File: config.mk
export PLATFORM = asap7
export DESIGN_NAME = mem_stage_sram_ctrl
export DESIGN_NICKNAME = d
export VERILOG_FILES = /design/src/rtl/mem_stage_sram_ctrl.sv
export SDC_FILE = /design/constraint.sdc
export NUM_CORES = 1
export LEC_CHECK = 0
export ABC_AREA = 1
export BUFFER_PORTS_ARGS = -buffer_cell BUFx2_ASAP7_75t_R
export CAP_MARGIN = 20
export CORE_UTILIZATION = 40
export CORNER = TC
export CTS_BUF_LIST = BUFx4_ASAP7_75t_R
export DETAILED_ROUTE_END_ITERATION = 8
export PLACE_DENSITY_LB_ADDON = 0.15
export SETUP_SLACK_MARGIN = 40.0
export SYNTH_ARGS = -nofsm -noshare
export SYNTH_HDL_FRONTEND = slang
export SYNTH_SLANG_ARGS = --single-unit
File: constraint.sdc
# times in ps, capacitances in fF
create_clock -name clk -period 235 [get_ports clk]
set_input_delay 47 -clock clk [delete_from_list [all_inputs] [get_ports clk]]
set_output_delay 47 -clock clk [all_outputs]
set_load 1 [all_outputs]
File: src/rtl/mem_stage_sram_ctrl.sv
// Load/store responder: each 32-bit access runs as two 16-bit SRAM phases; MEM_FAULT_EN adds address checking.
// Latency: 2*WAIT_CYCLES+1 cycles from request to the completion cycle (1 cycle when an access faults).
// Backpressure: ready is low from the request cycle until completion; new requests are taken only in IDLE.
module mem_stage_sram_ctrl #(
   parameter int WAIT_CYCLES = 2,
   parameter int BASE_ADDR   = 1024,
   parameter int SRAM_ADDR_W = 18
) (
   input  logic                   clk,
   input  logic                   rst,
   input  logic                   rd_en,
   input  logic                   wr_en,
   input  logic [31:0]            addr,
   input  logic [31:0]            wdata,
   output logic [31:0]            rdata,
   output logic                   ready,
   output logic                   fault,
   output logic [SRAM_ADDR_W-1:0] sram_addr,
   output logic                   sram_we_n,
   output logic [15:0]            sram_dq_o,
   output logic                   sram_dq_oe,
   input  logic [15:0]            sram_dq_i
);

   localparam int IW = SRAM_ADDR_W - 1;
   localparam int CW = (WAIT_CYCLES > 1) ? $clog2(WAIT_CYCLES) : 1;
   localparam logic [CW-1:0] CNT_LAST = CW'(WAIT_CYCLES - 1);
   localparam logic [31:0]   BASE     = 32'(BASE_ADDR);

   typedef enum logic [1:0] {IDLE, LO, HI, DONE} state_t;

   state_t        state, state_nx;
   logic [CW-1:0] cnt;
   logic          req;
   logic          phase_end;
   logic          active;
   logic          acc_fault;
   logic [31:0]   offset;
   logic [IW-1:0] acc_idx;
   logic [IW-1:0] idx_q;
   logic          op_wr_q;
   logic [15:0]   wdata_hi_q;
   logic [15:0]   rdata_lo_q;

   assign req       = rd_en | wr_en;
   assign offset    = addr - BASE;
   assign acc_idx   = offset[IW+1:2];
   assign phase_end = (cnt == CNT_LAST);
   assign active    = (state == LO) || (state == HI);

`ifdef MEM_FAULT_EN
   logic fault_q;
   logic unused_offset_bits;

   assign acc_fault          = (addr[1:0] != 2'b00) || (addr < BASE) || (|offset[31:IW+2]);
   assign fault              = fault_q;
   assign unused_offset_bits = ^offset[1:0];

   always_ff @(posedge clk) begin
      if (rst) begin
         fault_q <= 1'b0;
      end else begin
         fault_q <= (state == IDLE) && req && acc_fault;
      end
   end
`else
   logic unused_addr_bits;

   // Misaligned and out-of-range addresses silently wrap onto the SRAM.
   assign acc_fault        = 1'b0;
   assign fault            = 1'b0;
   assign unused_addr_bits = ^{offset[31:IW+2], offset[1:0]};
`endif

   always_ff @(posedge clk) begin
      if (rst) begin
         state <= IDLE;
         cnt   <= '0;
      end else begin
         state <= state_nx;
         if (active && !phase_end) begin
            cnt <= cnt + 1'b1;
         end else begin
            cnt <= '0;
         end
      end
   end

   always_comb begin
      state_nx = state;
      case (state)
         IDLE:    if (req) state_nx = acc_fault ? DONE : LO;
         LO:      if (phase_end) state_nx = HI;
         HI:      if (phase_end) state_nx = DONE;
         DONE:    state_nx = IDLE;
         default: state_nx = IDLE;
      endcase
   end

   assign ready      = ((state == IDLE) && !req) || (state == DONE);
   assign sram_we_n  = !(active && op_wr_q);
   assign sram_dq_oe = active && op_wr_q;

   // Address and write data are registered one phase ahead so they are stable for the whole phase.
   always_ff @(posedge clk) begin
      if (rst) begin
         rdata      <= '0;
         rdata_lo_q <= '0;
         sram_addr  <= '0;
         sram_dq_o  <= '0;
         op_wr_q    <= 1'b0;
         idx_q      <= '0;
         wdata_hi_q <= '0;
      end else begin
         case (state)
            IDLE: begin
               if (req && !acc_fault) begin
                  op_wr_q    <= wr_en;
                  idx_q      <= acc_idx;
                  wdata_hi_q <= wdata[31:16];
                  sram_addr  <= {acc_idx, 1'b0};
                  if (wr_en) sram_dq_o <= wdata[15:0];
               end
            end
            LO: begin
               if (phase_end) begin
                  sram_addr <= {idx_q, 1'b1};
                  if (op_wr_q) begin
                     sram_dq_o <= wdata_hi_q;
                  end else begin
                     rdata_lo_q <= sram_dq_i;
                  end
               end
            end
            HI: begin
               if (phase_end && !op_wr_q) rdata <= {sram_dq_i, rdata_lo_q};
            end
            default: ;
         endcase
      end
   end

endmodule

# After elaboration in Yosys (flattened, before gate mapping)
# Index checks and enable logic that the tools add are counted.
[totals]
regBits = 119
input_bits = 84
[op_classes]
add_sub_neg = 2
eq_ne = 8
n_mux = 12
n_bitwise = 3
n_reduce_logical = 19
[op_table]
columns = ["op", "n"]
rows = [
  ["16-bit two-way mux", 4],
  ["18-bit two-way mux", 2],
  ["18-bit case mux with 2 select lines", 1],
  ["16-bit case mux with 2 select lines", 1],
  ["19-bit by 11-bit subtractor with 19-bit output, second input constant", 1],
  ["2-bit != test, second input constant", 5],
  ["3-bit AND reduction", 3],
  ["2-bit case mux with 4 select lines", 1],
  ["2-bit two-way mux", 3],
  ["5-bit AND reduction", 1],
  ["2-bit == test, second input constant", 2],
  ["1-bit logical AND", 4],
  ["1-bit zero test", 4],
  ["2-bit AND reduction", 2],
  ["2-bit by 1-bit == test with 1-bit output, second input constant", 1],
  ["2-bit zero test", 1],
  ["1-bit logical OR", 2],
  ["1-bit inverter", 2],
  ["2-bit nonzero test", 1],
  ["2-bit OR reduction", 1],
  ["1-bit adder, second input constant", 1],
  ["1-bit OR", 1],
]

# Longest topological paths before layout
# Gate-level depths: netlist of run 1.
[depth]
word_depth = 5
depth_mapped = 8
mapped_depth_nobuf = 6

# Worst setup path after synthesis of run 1
# OpenSTA, ideal clock, no wires.
[synth_path]
kind = "reg-to-reg"
start = "register state[0]"
end = "register rdata[29]"
arrival_time_ps = 226.9
slack_ps = -9.9
path_stages_with_launch = 9
cell_sequence = "DFFHQNx1 BUFx3 INVx2 NOR2x1 AND3x1 BUFx3 BUFx4f AND2x2 OA21x2"
[synth_between]
elab_chain_len = 2
[synth_lines]
columns = ["item", "line", "rtl"]
rows = [
  ["start, declared", "32", "state_t state, state_nx;"],
  ["start signal, assigned", "80", "state <= state_nx;"],
  ["2-bit == test", "115", "case (state)"],
  ["2-bit AND reduction (no source line)", "n/a", ""],
  ["end signal, assigned", "136", "if (phase_end && !op_wr_q) rdata <= {sram_dq_i, rdata_lo_q};"],
  ["end, declared", "15", "output logic [31:0] rdata,"],
]
# Every way passes these cells.
# A chain may end at the register's enable or synchronous reset.

# Final worst setup path of run 1
[layout_path]
start = "register state[1]"
end = "output port sram_we_n"
[layout_between]
elab_chain_len = 4
elab_cells_between_ends = 5
classes_between = "eq/ne: 2; reduce/logical: 3"
[layout_lines]
columns = ["item", "line", "rtl"]
rows = [
  ["2-bit by 1-bit == test with 1-bit output / 2-bit == test (equally long branches)", "49", "assign active = (state == LO) || (state == HI);"],
  ["1-bit logical OR (*)", "49", ""],
  ["1-bit logical AND (*)", "101", "assign sram_we_n = !(active && op_wr_q);"],
  ["1-bit zero test (*)", "101", ""],
  ["end, declared", "19", "output logic sram_we_n,"],
]
# Every way passes the cells marked *; elsewhere a longest branch is shown, timed or not.

==> results of run 1 <==
-- final cells by class --
type                       instances  area [um^2]  area share [%]
multi-input combinational        383         43.7            36.6
inverter                          81         3.91            3.28
tie                                1       0.0437          0.0367
timing repair inverter             1        0.102          0.0856
tap                              106         3.09            2.59
clock inverter                    14         1.04           0.868
timing repair buffer             311         30.8            25.9
clock buffer                      18         1.84            1.54
sequential                       119         34.7            29.1
-- worst min path at each step --
stage                                startpoint                           to  slack (ps)
after floorplan           idx_q[8]$_SDFFE_PP0P_        idx_q[8]$_SDFFE_PP0P_          51
after detailed placement  idx_q[8]$_SDFFE_PP0P_        idx_q[8]$_SDFFE_PP0P_          53
after global routing                    addr[8]        idx_q[6]$_SDFFE_PP0P_       0.006
final                                 wdata[28]  wdata_hi_q[12]$_SDFFE_PP0P_           4
after CTS                             wdata[19]   wdata_hi_q[3]$_SDFFE_PP0P_           1
after global placement    idx_q[9]$_SDFFE_PP0P_        idx_q[9]$_SDFFE_PP0P_          52
-- flip-flops by register name, indices dropped and copies added, names as in the netlist --
signal	flops
wdata_hi_q	16
rdata_lo_q	16
idx_q	17
cnt	1
sram_dq_o	16
rdata	32
state	2
op_wr_q	1
sram_addr	18
-- stage by stage --
step           utilization, %  power, mW  hold WS, ps  setup TNS (ps)
5_1_grt                  58.0       1.89      0.00591           -4387
3_5_place_dp             47.8       1.29         53.5            -300
2_1_floorplan               -       1.18         51.1               0
3_3_place_gp             47.8       1.29         52.4            -182
4_1_cts                  56.0       1.82         1.23           -3144
6_report                 58.0       1.83         4.34           -3396
-- report_power, final --
part	switching, mW	internal [mW]
Sequential	0.0449	0.702
Combinational	0.346	0.341
Clock	0.239	0.159
Total	0.630	1.20
-- metal layers --
| layer | vias to the layer above | share of wire (%) | global-route usage [%] |
|---|---|---|---|
| M7 | - | 0 | 0 |
| M6 | 0 | 0 | 0 |
| M5 | 0 | 4.9 | 3.05 |
| M4 | 88 | 7.6 | 3.16 |
| M3 | 276 | 49 | 18.2 |
| M2 | 3429 | 39 | 19.8 |
| M1 | 2637 | - | - |
-- critical path, cell delays in order, from the launching register on --
cell	delay, ps
DFFHQNx1_ASAP7_75t_R	61
BUFx3_ASAP7_75t_R	26
NOR2x2_ASAP7_75t_R	11
BUFx6f_ASAP7_75t_R	19
NOR2x2_ASAP7_75t_R	12
NOR2x1_ASAP7_75t_R	15
INVx1_ASAP7_75t_R	11
BUFx3_ASAP7_75t_R	17
-- synth_stat cells (16+ instances only) --
library cell / count
OA211x2_ASAP7_75t_R: 25
AND2x2_ASAP7_75t_R: 25
NAND3x1_ASAP7_75t_R: 16
BUFx2_ASAP7_75t_R: 27
AOI21x1_ASAP7_75t_R: 81
OAI21x1_ASAP7_75t_R: 54
NOR2x1_ASAP7_75t_R: 35
OA21x2_ASAP7_75t_R: 66
AO21x1_ASAP7_75t_R: 28
NAND2x1_ASAP7_75t_R: 38
DFFHQNx1_ASAP7_75t_R: 119
BUFx3_ASAP7_75t_R: 16
INVx1_ASAP7_75t_R: 78
-- cell families after synthesis --
family,count (synthesis),synth area share (%)
AOI/OAI and AO/OA,256,33.8
buffers and inverters,129,9.10
and+or+nand+nor,124,14.9
DFF,119,41.6
xor gates and xnor gates,3,0.577
other,1,0.0525
-- timing repair --
item                                   4_1_cts  5_1_grt
pin swaps                                   43       14
hold buffers                                16       13
endpoints found under the hold margin       16       13
cloned                                      16        0
setup buffers                               61       20
setup endpoints to repair                  187      188
resized for setup                          171       19
-- placed cells by master, fill, tap and decap left out, types with 10 or more instances in the layout --
master                instances
AND2x2_ASAP7_75t_R           21
AO21x1_ASAP7_75t_R           28
AOI21x1_ASAP7_75t_R          81
BUFx12f_ASAP7_75t_R          14
BUFx2_ASAP7_75t_R            97
BUFx3_ASAP7_75t_R           156
BUFx4_ASAP7_75t_R            18
BUFx6f_ASAP7_75t_R           39
DFFHQNx1_ASAP7_75t_R        119
INVx1_ASAP7_75t_R            62
INVx2_ASAP7_75t_R            21
NAND2x1_ASAP7_75t_R          35
NAND3x2_ASAP7_75t_R          10
NOR2x1_ASAP7_75t_R           21
NOR2x2_ASAP7_75t_R           17
OA211x2_ASAP7_75t_R          25
OA21x2_ASAP7_75t_R           66
OAI21x1_ASAP7_75t_R          54
==> results.sh, run 1 <==
export IMPL_m2_routed_length_um=744
export IMPL_drv_cap=0
export IMPL_ys_ff_latch=119
export IMPL_die_h_um=16.4
export IMPL_detailed_place_hpwl_um=1320
export IMPL_initial_core_utilization_pct=40.5
export IMPL_nFillCells=1072
export IMPL_m4_wirelength_um=146
export IMPL_place_congestion=0.547
export IMPL_most_area_consuming_cells_after_synthesis="DFFHQNx1_ASAP7_75t_R, AOI21x1_ASAP7_75t_R, OA21x2_ASAP7_75t_R"
export IMPL_grt_use_total_pct=9.04
export IMPL_dr_wl_m3_um=931
export IMPL_yosysWarnings=1
export IMPL_setup_worst_path_end_class="primary output"
export IMPL_synth_area_um2=83.3
export IMPL_antenna_cells_inserted=0
export IMPL_placed_cells_incl_taps=876
export IMPL_reg2reg_setup_slack_ps=-52
export IMPL_crit_arrival_ps=246
export IMPL_top_level_pins=154
export IMPL_r2r_end="sram_dq_o[9]$_SDFFE_PP0P_"
export IMPL_timing_critical_path_fanout_max=3
export IMPL_nNetsFinal=999
export IMPL_drt_total_wl_um=1920
export IMPL_drt_iter0_drc=75
export IMPL_final_antenna_net_count=0
export IMPL_cts_inserted_buffers=17
export IMPL_finalHoldViolations=0
export IMPL_outcome="finished, violations left"
export IMPL_clock_root_buffer="BUFx4_ASAP7_75t_R"
export IMPL_syn_instance_count=632
export IMPL_layout_drive_gt1_share_pct=55.5
export IMPL_area_growth_pct=43.1
export IMPL_final_setup_violation_count=111
export IMPL_finalInstanceArea_um2=119
export IMPL_rsz_0062_raised_after_global_routing="true"
export IMPL_ys_flop_type="DFFHQNx1_ASAP7_75t_R"
export IMPL_cts_tree="done"
export IMPL_clk_pin_slew_ps=22
export IMPL_fp_row_count=53
export IMPL_synth_top_area_share_pct=41.6
export IMPL_required_time_of_the_critical_path_ps=188
export IMPL_placement_io_buffers=137
export IMPL_worst_slew_pin_transition_ps=83.3
export IMPL_place_ws_ps=-10.1
export IMPL_timing_hold_worst_path_depth=2
export IMPL_max_slew_headroom_at_the_worst_pin_pct=74.0
export IMPL_post_route_worst_setup_slack_ps=-58.3
export IMPL_drt_first_pass_iters=4
export IMPL_r2r_cells=10
export IMPL_floorplan_die_area_um2=270
export IMPL_clock_sinks=119
export IMPL_finalClockSkew_ps=4.36
export IMPL_first_pass_grt_wire_length_um=3110
export IMPL_cp_endpoint="sram_we_n"
export IMPL_post_route_drc_count=0
export IMPL_launching_element_type_of_the_critical_path="flip-flop"
export IMPL_grt_max_degree=34
export IMPL_post_synth_cell_area_avg_um2=0.132
export IMPL_seq_area_frac_synth_pct=41.6
export IMPL_post_layout_nonfiller_instances=1034
export IMPL_yosys_area_top_type="DFFHQNx1_ASAP7_75t_R"
export IMPL_grt_overflow_total=0
export IMPL_leakagePower_nw=128
export IMPL_clk_latency_ps=73
export IMPL_clock_fmax_ghz=3.41
export IMPL_cts_path_max_buffers=2
export IMPL_core_area_um2=206
export IMPL_dpl_cell_area_um2=98.3
export IMPL_worst_setup_path_type="reg2out"
export IMPL_number_of_global_route_vias_before_repair=6402
export IMPL_timing_critical_path_from="state[1]$_SDFFE_PP0P_"
export IMPL_maximum_vdd_ir_drop_v=0.00449
export IMPL_hold_class="in2reg"
export IMPL_r2r_start="state[0]$_SDFFE_PP0P_"
export IMPL_wl_per_cell_um=1.85
export IMPL_cts_htree_levels=4
export IMPL_drv_slew=0
export IMPL_ys_async_sr_fraction_pct=0
export IMPL_num_vias=6430
export IMPL_detail_route_vias_per_cell=6.22
export IMPL_power_dens_cells_nw_per_um2=15400
export IMPL_period_share_pct=125
export IMPL_ys_types=26
export IMPL_syn_nets=716
export IMPL_fp_dieW_um=16.4
export IMPL_violations_in_the_final_reports="setup timing"
export IMPL_min_period_ps=293
(Power assumes the default switching activity.)
==> run 2: changes to the inputs <==
--- a/config.mk
+++ b/config.mk
@@ -10,8 +10,8 @@
 export CAP_MARGIN = 20
 export CORE_UTILIZATION = 40
 export CORNER = TC
-export CTS_BUF_LIST = BUFx4_ASAP7_75t_R
 export DETAILED_ROUTE_END_ITERATION = 8
+export MAX_ROUTING_LAYER = M5
 export PLACE_DENSITY_LB_ADDON = 0.15
 export SETUP_SLACK_MARGIN = 40.0
 export SYNTH_ARGS = -nofsm -noshare
==> run 2 against run 1 <==
  * The run still ends with setup timing unresolved
  * Combinational power increased by 6.3%
  * Design area increased by 3.4%
  * Clock-buffer cell count increased by 8
  * Flip-flop and latch count unchanged
  * Power increased by 23%
  * Register-to-register slack improved by 6 ps
  * Critical path depth unchanged
  * Clock skew decreased by 0.058 ps
  * Sequential power increased by 1%
  * Critical path type unchanged
==> results.sh, run 2 (synthesis gave the netlist of run 1 again) <==
export IMPL_outcome="finished, violations left"
export IMPL_violations_in_the_final_reports="setup timing"
export IMPL_die_h_um=16.4
export IMPL_drv_slew=0
export IMPL_m2_routed_length_um=789
export IMPL_m4_wirelength_um=114
export IMPL_fp_dieW_um=16.4
export IMPL_power_dens_cells_nw_per_um2=18400
export IMPL_required_time_of_the_critical_path_ps=188
export IMPL_layout_drive_gt1_share_pct=56.5
export IMPL_clock_fmax_ghz=3.35
export IMPL_r2r_end="sram_dq_o[14]$_SDFFE_PP0P_"
export IMPL_internal_power_mw=1.59
export IMPL_initial_core_utilization_pct=40.5
export IMPL_max_flop_register="rdata"
export IMPL_critPathMostFrequentCell="NOR2x2_ASAP7_75t_R"
export IMPL_grt_overflow_total=0
export IMPL_cts_inserted_buffers=17
export IMPL_power_frac_clock_pct=34.3
export IMPL_drt_iter0_drc=61
export IMPL_setup_worst_path_end_class="primary output"
export IMPL_nFillCells=1032
export IMPL_final_antenna_net_count=0
export IMPL_reg2reg_setup_slack_ps=-46
export IMPL_wl_per_cell_um=1.87
export IMPL_max_slew_headroom_at_the_worst_pin_pct=70.1
export IMPL_clock_root_buffer="BUFx4_ASAP7_75t_R"
export IMPL_first_pass_grt_wire_length_um=3130
export IMPL_final_setup_violation_count=117
export IMPL_floorplan_die_area_um2=270
export IMPL_top_level_pins=154
export IMPL_rsz_0062_raised_after_global_routing="true"
export IMPL_dpl_cell_area_um2=98.3
export IMPL_launching_element_type_of_the_critical_path="flip-flop"
export IMPL_period_share_pct=127
export IMPL_top_regs="rdata (32), sram_addr (18), idx_q (17)"
export IMPL_worst_setup_path_type="reg2out"
export IMPL_min_period_ps=298
export IMPL_finalClockSkew_ps=4.30
export IMPL_placed_cells_incl_taps=875
export IMPL_cts_htree_levels=4
export IMPL_crit_family="flip-flops"
export IMPL_grt_max_degree=34
export IMPL_detailed_place_hpwl_um=1320
export IMPL_leakagePower_nw=131
export IMPL_drt_total_wl_um=1960
export IMPL_detail_route_vias_per_cell=6.23
export IMPL_cts_path_max_buffers=2
export IMPL_worstPathCellList="INVx4 > NOR2x2 > BUFx6f > NOR2x2 > NOR2x1 > INVx1 > BUFx3"
export IMPL_timing_hold_ws_ps=5.58
export IMPL_timing_hold_worst_path_depth=4
export IMPL_finalInstanceArea_um2=123
export IMPL_pwr_share_seq_pct=33.4
export IMPL_grt_use_total_pct=11.9
export IMPL_number_of_global_route_vias_before_repair=6494
export IMPL_num_vias=6546
export IMPL_nNetsFinal=1016
export IMPL_placement_io_buffers=137
export IMPL_min_from="addr[18]"
export IMPL_r2r_cells=10
export IMPL_r2r_start="state[0]$_SDFFE_PP0P_"
export IMPL_antenna_cells_inserted=0
export IMPL_post_route_worst_setup_slack_ps=-63.2
export IMPL_maximum_vdd_ir_drop_v=0.00541
export IMPL_timing_critical_path_fanout_max=3
export IMPL_worst_slew_pin_transition_ps=95.5
export IMPL_design_power_total_mw=2.26
export IMPL_area_growth_pct=47.9
export IMPL_worstHoldEndpoint="idx_q[16]$_SDFFE_PP0P_"
export IMPL_finalHoldViolations=0
export IMPL_comb_power_share_pct=32.3
export IMPL_drt_first_pass_iters=4
export IMPL_clock_sinks=119
export IMPL_layout_commonest_cell="BUFx3_ASAP7_75t_R"
export IMPL_fp_row_count=53
export IMPL_sw_frac_of_total_pct=29.8
export IMPL_cts_tree="done"
export IMPL_post_layout_nonfiller_instances=1051
export IMPL_core_area_um2=206
export IMPL_crit_slowest_cell="DFFHQNx1_ASAP7_75t_R"
export IMPL_most_common_layout_cells="BUFx3_ASAP7_75t_R, DFFHQNx1_ASAP7_75t_R, BUFx2_ASAP7_75t_R"
export IMPL_post_route_drc_count=0
export IMPL_clk_pin_slew_ps=15
export IMPL_dr_wl_m3_um=961
export IMPL_hold_class="in2reg"
export IMPL_crit_arrival_ps=251
export IMPL_flip_flop_count_of_the_largest_register_all_copies_and_words_added=32
export IMPL_buf_inv_on_cp=4
export IMPL_drv_cap=0
export IMPL_place_congestion=0.579
export IMPL_power_switching_mw=0.674
export IMPL_clk_latency_ps=82
export IMPL_fin_util_pct=59.9
export IMPL_critPathMaxStageDelay_ps=66
-- run 2: layout make-up --
type	count	area (um^2)	share of cell area [%]
multi-input combinational	383	43.9	35.7
sequential	119	34.7	28.2
timing repair buffer	328	31.3	25.4
clock buffer	26	5.64	4.58
inverter	81	3.89	3.16
tap	106	3.09	2.51
clock inverter	6	0.496	0.402
timing repair inverter	1	0.117	0.0947
tie	1	0.0437	0.0355
-- run 2: tightest hold or removal path: stages --
cell	delay, ps
BUFx2_ASAP7_75t_R	15
NOR3x1_ASAP7_75t_R	17
NOR2x1_ASAP7_75t_R	13
AOI21x1_ASAP7_75t_R	9
-- run 2: what timing repair did --
action	4_1_cts	5_1_grt
endpoints found under the setup margin	186	187
pin swaps	21	12
hold buffers	42	0
gates cloned	15	1
hold endpoints to repair	42	0
setup buffers	62	24
gates resized for setup	161	14
-- run 2: how the worst max path moves through the flow --
stage,startpoint,end,slack [ps],cells past startpoint
3_5_place_dp,state[0]$_SDFFE_PP0P_,sram_addr[0]$_SDFFE_PP0P_,-6,7
5_1_grt,state[0]$_SDFFE_PP0P_,sram_we_n,-75,7
4_1_cts,state[0]$_SDFFE_PP0P_,sram_we_n,-65,7
3_3_place_gp,state[0]$_SDFFE_PP0P_,op_wr_q$_SDFFE_PP0P_,-5,7
6_report,state[0]$_SDFFE_PP0P_,sram_we_n,-63,7
2_1_floorplan,state[1]$_SDFFE_PP0P_,sram_addr[14]$_SDFFE_PP0P_,2,7
-- run 2: per-stage QoR --
step                      worst slack (ps)  TNS [ps]
after CTS                            -65.0     -2917
final                                -63.2     -3335
after global placement               -5.27     -92.9
after detailed placement             -6.16      -120
after floorplan                       2.43         0
after global routing                 -74.7     -4176
-- run 2: power groups by stage --
| stage | combinational [mW] | sequential [mW] | clock (mW) |
|---|---|---|---|
| floorplan | 0.416 | 0.765 | 0 |
| global placement | 0.522 | 0.768 | 0 |
| detailed placement | 0.526 | 0.769 | 0 |
| CTS | 0.697 | 0.755 | 0.784 |
| global route | 0.763 | 0.759 | 0.805 |
| finish | 0.730 | 0.756 | 0.777 |
-- run 2: per-layer routing --
metal  part of all wire, %  vias to the layer above  GRT usage (%)
M2                      40                     3481           20.4
M7                       0                        -              -
M4                     5.8                      100           2.48
M3                      49                      299           18.3
M5                     4.9                        0           3.48
M1                       -                     2666              -
M6                       0                        0              -
==> run 3: changes to the inputs <==
--- a/config.mk
+++ b/config.mk
@@ -5,11 +5,11 @@
 export SDC_FILE = /design/constraint.sdc
 export NUM_CORES = 1
 export LEC_CHECK = 0
-export ABC_AREA = 1
 export BUFFER_PORTS_ARGS = -buffer_cell BUFx2_ASAP7_75t_R
 export CAP_MARGIN = 20
 export CORE_UTILIZATION = 40
 export CORNER = TC
+export CTS_BUF_LIST = BUFx16f_ASAP7_75t_R
 export DETAILED_ROUTE_END_ITERATION = 8
 export MAX_ROUTING_LAYER = M5
 export PLACE_DENSITY_LB_ADDON = 0.15
==> run 3 against run 2 <==
  * The run still ends with setup timing unresolved
  * Clock skew up 1.7 ps
  * Flip-flop and latch count unchanged
  * Synthesized cell count down 4.9%
  * Utilization up 0.22 points
  * Non-clock buffer count down 51
  * Clock power up 18%
  * Critical path depth up 1
  * Wire length down 3.5%
  * Largest power group unchanged
==> results.sh, run 3 <==
export IMPL_outcome="finished, violations left"
export IMPL_violations_in_the_final_reports="setup timing"
export IMPL_layout_drive_gt1_share_pct=56.9
export IMPL_timing_hold_ws_ps=19.0
export IMPL_seq_area_frac_synth_pct=44.0
export IMPL_detailed_place_hpwl_um=1220
export IMPL_critPathMostFrequentCell="BUFx6f_ASAP7_75t_R"
export IMPL_cts_path_max_buffers=2
export IMPL_buf_inv_on_cp=5
export IMPL_post_synth_and_or_nand_nor_area_fraction_pct=14.8
export IMPL_yosysWarnings=1
export IMPL_clock_root_buffer="BUFx16f_ASAP7_75t_R"
export IMPL_fp_dieW_um=16.0
export IMPL_area_growth_pct=47.0
export IMPL_first_pass_grt_wire_length_um=3000
export IMPL_leakagePower_nw=125
export IMPL_post_layout_nonfiller_instances=965
export IMPL_clock_fmax_ghz=3.52
export IMPL_worst_setup_path_type="reg2reg"
export IMPL_synth_top_area_share_pct=44.0
export IMPL_floorplan_die_area_um2=257
export IMPL_maximum_vdd_ir_drop_v=0.00756
export IMPL_synth_area_um2=78.8
export IMPL_drt_total_wl_um=1890
export IMPL_r2r_start="state[1]$_SDFFE_PP0P_"
export IMPL_cts_htree_levels=4
export IMPL_grt_use_total_pct=11.7
export IMPL_critPathMaxStageDelay_ps=60
export IMPL_detail_route_vias_per_cell=6.55
export IMPL_worstPathCellList="BUFx6f > BUFx6f > BUFx12f > OR4x2 > BUFx3 > BUFx10 > NAND2x1 > OA211x2"
export IMPL_crit_family="buffers and inverters"
export IMPL_cts_inserted_buffers=17
export IMPL_ys_types=29
export IMPL_required_time_of_the_critical_path_ps=280
export IMPL_initial_core_utilization_pct=40.9
export IMPL_syn_instance_count=601
export IMPL_xor_and_xnor_fraction_of_the_mapped_netlist_area_pct=1.26
export IMPL_synth_compound_gate_area_share_pct=28.9
export IMPL_netlist_top_cells_count="DFFHQNx1_ASAP7_75t_R, INVx1_ASAP7_75t_R, OA211x2_ASAP7_75t_R"
export IMPL_drv_slew=0
export IMPL_clk_pin_slew_ps=13
export IMPL_timing_hold_worst_path_depth=2
export IMPL_launching_element_type_of_the_critical_path="flip-flop"
export IMPL_place_congestion=0.575
export IMPL_layout_commonest_cell="BUFx3_ASAP7_75t_R"
export IMPL_cts_tree="done"
export IMPL_flip_flop_count_of_the_largest_register_all_copies_and_words_added=32
export IMPL_number_of_global_route_vias_before_repair=6110
export IMPL_clock_sinks=119
export IMPL_finalClockSkew_ps=5.98
export IMPL_drv_cap=0
export IMPL_placed_cells_incl_taps=839
export IMPL_top_regs="rdata (32), sram_addr (18), idx_q (17)"
export IMPL_worst_slew_pin_transition_ps=81.7
export IMPL_most_common_layout_cells="BUFx3_ASAP7_75t_R, DFFHQNx1_ASAP7_75t_R, INVx1_ASAP7_75t_R"
export IMPL_crit_arrival_ps=329
export IMPL_top_level_pins=154
export IMPL_min_from="sram_dq_i[11]"
export IMPL_core_area_um2=193
export IMPL_nNetsFinal=934
export IMPL_ys_async_sr_fraction_pct=0
export IMPL_ys_ff_latch=119
export IMPL_yosys_cell_count_top_type="DFFHQNx1_ASAP7_75t_R"
export IMPL_min_period_ps=284
export IMPL_final_antenna_net_count=0
export IMPL_post_route_drc_count=0
export IMPL_grt_overflow_total=0
export IMPL_r2r_cells=8
export IMPL_nFillCells=974
export IMPL_die_h_um=16.0
export IMPL_final_setup_violation_count=120
export IMPL_r2r_end="rdata[5]$_SDFFE_PP0P_"
export IMPL_placement_io_buffers=137
export IMPL_rsz_0062_raised_after_global_routing="true"
export IMPL_crit_slowest_cell="DFFHQNx1_ASAP7_75t_R"
export IMPL_drt_first_pass_iters=3
export IMPL_hold_class="in2reg"
export IMPL_drt_iter0_drc=151
export IMPL_post_synth_cell_area_avg_um2=0.131
export IMPL_max_slew_headroom_at_the_worst_pin_pct=74.5
export IMPL_syn_nets=685
export IMPL_period_share_pct=121
export IMPL_setup_worst_path_end_class="flip-flop"
export IMPL_power_dens_cells_nw_per_um2=17400
export IMPL_ys_flop_type="DFFHQNx1_ASAP7_75t_R"
export IMPL_synth_comb_area_leader="compound AO/OA/AOI/OAI gates"
export IMPL_most_area_consuming_cells_after_synthesis="DFFHQNx1_ASAP7_75t_R, OA211x2_ASAP7_75t_R, NAND2x1_ASAP7_75t_R"
export IMPL_synth_adder_area_share_pct=0
export IMPL_reg2reg_setup_slack_ps=-49
export IMPL_timing_critical_path_fanout_max=6
export IMPL_finalHoldViolations=0
export IMPL_grt_max_degree=34
export IMPL_max_flop_register="rdata"
export IMPL_post_route_worst_setup_slack_ps=-49.0
export IMPL_num_vias=6324
export IMPL_fp_row_count=51
export IMPL_cts_hold_fix_buffers=0
export IMPL_antenna_cells_inserted=0
export IMPL_wl_per_cell_um=1.96
export IMPL_worstHoldEndpoint="rdata_lo_q[11]$_SDFFE_PP0P_"
export IMPL_yosys_area_top_type="DFFHQNx1_ASAP7_75t_R"
export IMPL_clk_latency_ps=60
## run 3: changes by cell type after synthesis, sizes merged, moves of 29 or more
cell | before | now
INV | 81 | 112
AOI21 | 81 | 3
NOR2 | 38 | 6
OAI21 | 54 | 13
OA211 | 25 | 94
OA21 | 66 | 37
NAND2 | 40 | 84
## run 3: worst max path at each step
| stage | end | cells after the start | from |
|---|---|---|---|
| 6_report | rdata[5]$_SDFFE_PP0P_ | 8 | state[1]$_SDFFE_PP0P_ |
| 2_1_floorplan | rdata[10]$_SDFFE_PP0P_ | 6 | state[1]$_SDFFE_PP0P_ |
| 3_5_place_dp | idx_q[12]$_SDFFE_PP0P_ | 5 | state[0]$_SDFFE_PP0P_ |
| 3_3_place_gp | idx_q[12]$_SDFFE_PP0P_ | 5 | state[0]$_SDFFE_PP0P_ |
| 5_1_grt | ready | 5 | state[0]$_SDFFE_PP0P_ |
| 4_1_cts | ready | 5 | state[0]$_SDFFE_PP0P_ |
## run 3: cell families (layout without fill, tap and decap cells)
group                  Yosys count  after routing
AO/OA/AOI/OAI                  186            187
XOR/XNOR                         6              6
buffers and inverters          160            421
flip-flops                     119            119
other                            1              1
AND/OR/NAND/NOR                129            129
## run 3: what timing repair did
item / CTS / global route
endpoints found under the setup margin: 158 / 173
setup buffers: 52 / 23
gates resized for setup: 102 / 62
pin swaps: 47 / 23
cloned: 16 / 3
## run 3: metal layers
layer  wire (um)  global-route usage (%)  up-vias
M1             -                       -     2517
M2           813                    21.6     3374
M3           857                    16.4      350
M4           134                    2.71       83
M5            88                    3.67        0
M6             0                       -        0
M7             0                       -        -
## run 3: report_power, final
part	switching [mW]	internal, mW	total (mW)	leakage (nW)
registers	0.0327	0.674	0.707	26.6
clock network	0.334	0.583	0.917	11.3
logic	0.173	0.225	0.397	87.1
total	0.539	1.48	2.02	125
## run 3: layout make-up
cell class,count,area [um^2],share of cell area (%)
well taps,102,2.97,2.57
flip-flops and latches,119,34.7,30.0
repair buffers,277,27.6,23.8
inverters,112,5.00,4.32
multi-input cells,322,37.5,32.4
clock inverters,13,1.91,1.65
clock buffers,19,6.09,5.26
tie cells,1,0.0437,0.0378
## run 3: metrics by stage
stage | setup TNS (ps) | util, % | area, um^2 | setup WS [ps] | power (mW)
after floorplan | 0 | - | 80.5 | 5.41 | 0.941
after global placement | -149 | 48.4 | 93.3 | -8.01 | 1.02
after detailed placement | -246 | 48.4 | 93.3 | -9.88 | 1.02
after CTS | -3109 | 58.0 | 112 | -48.4 | 2.00
after global routing | -4100 | 60.2 | 116 | -54.3 | 2.07
final | -3498 | 60.2 | 116 | -49.0 | 2.02
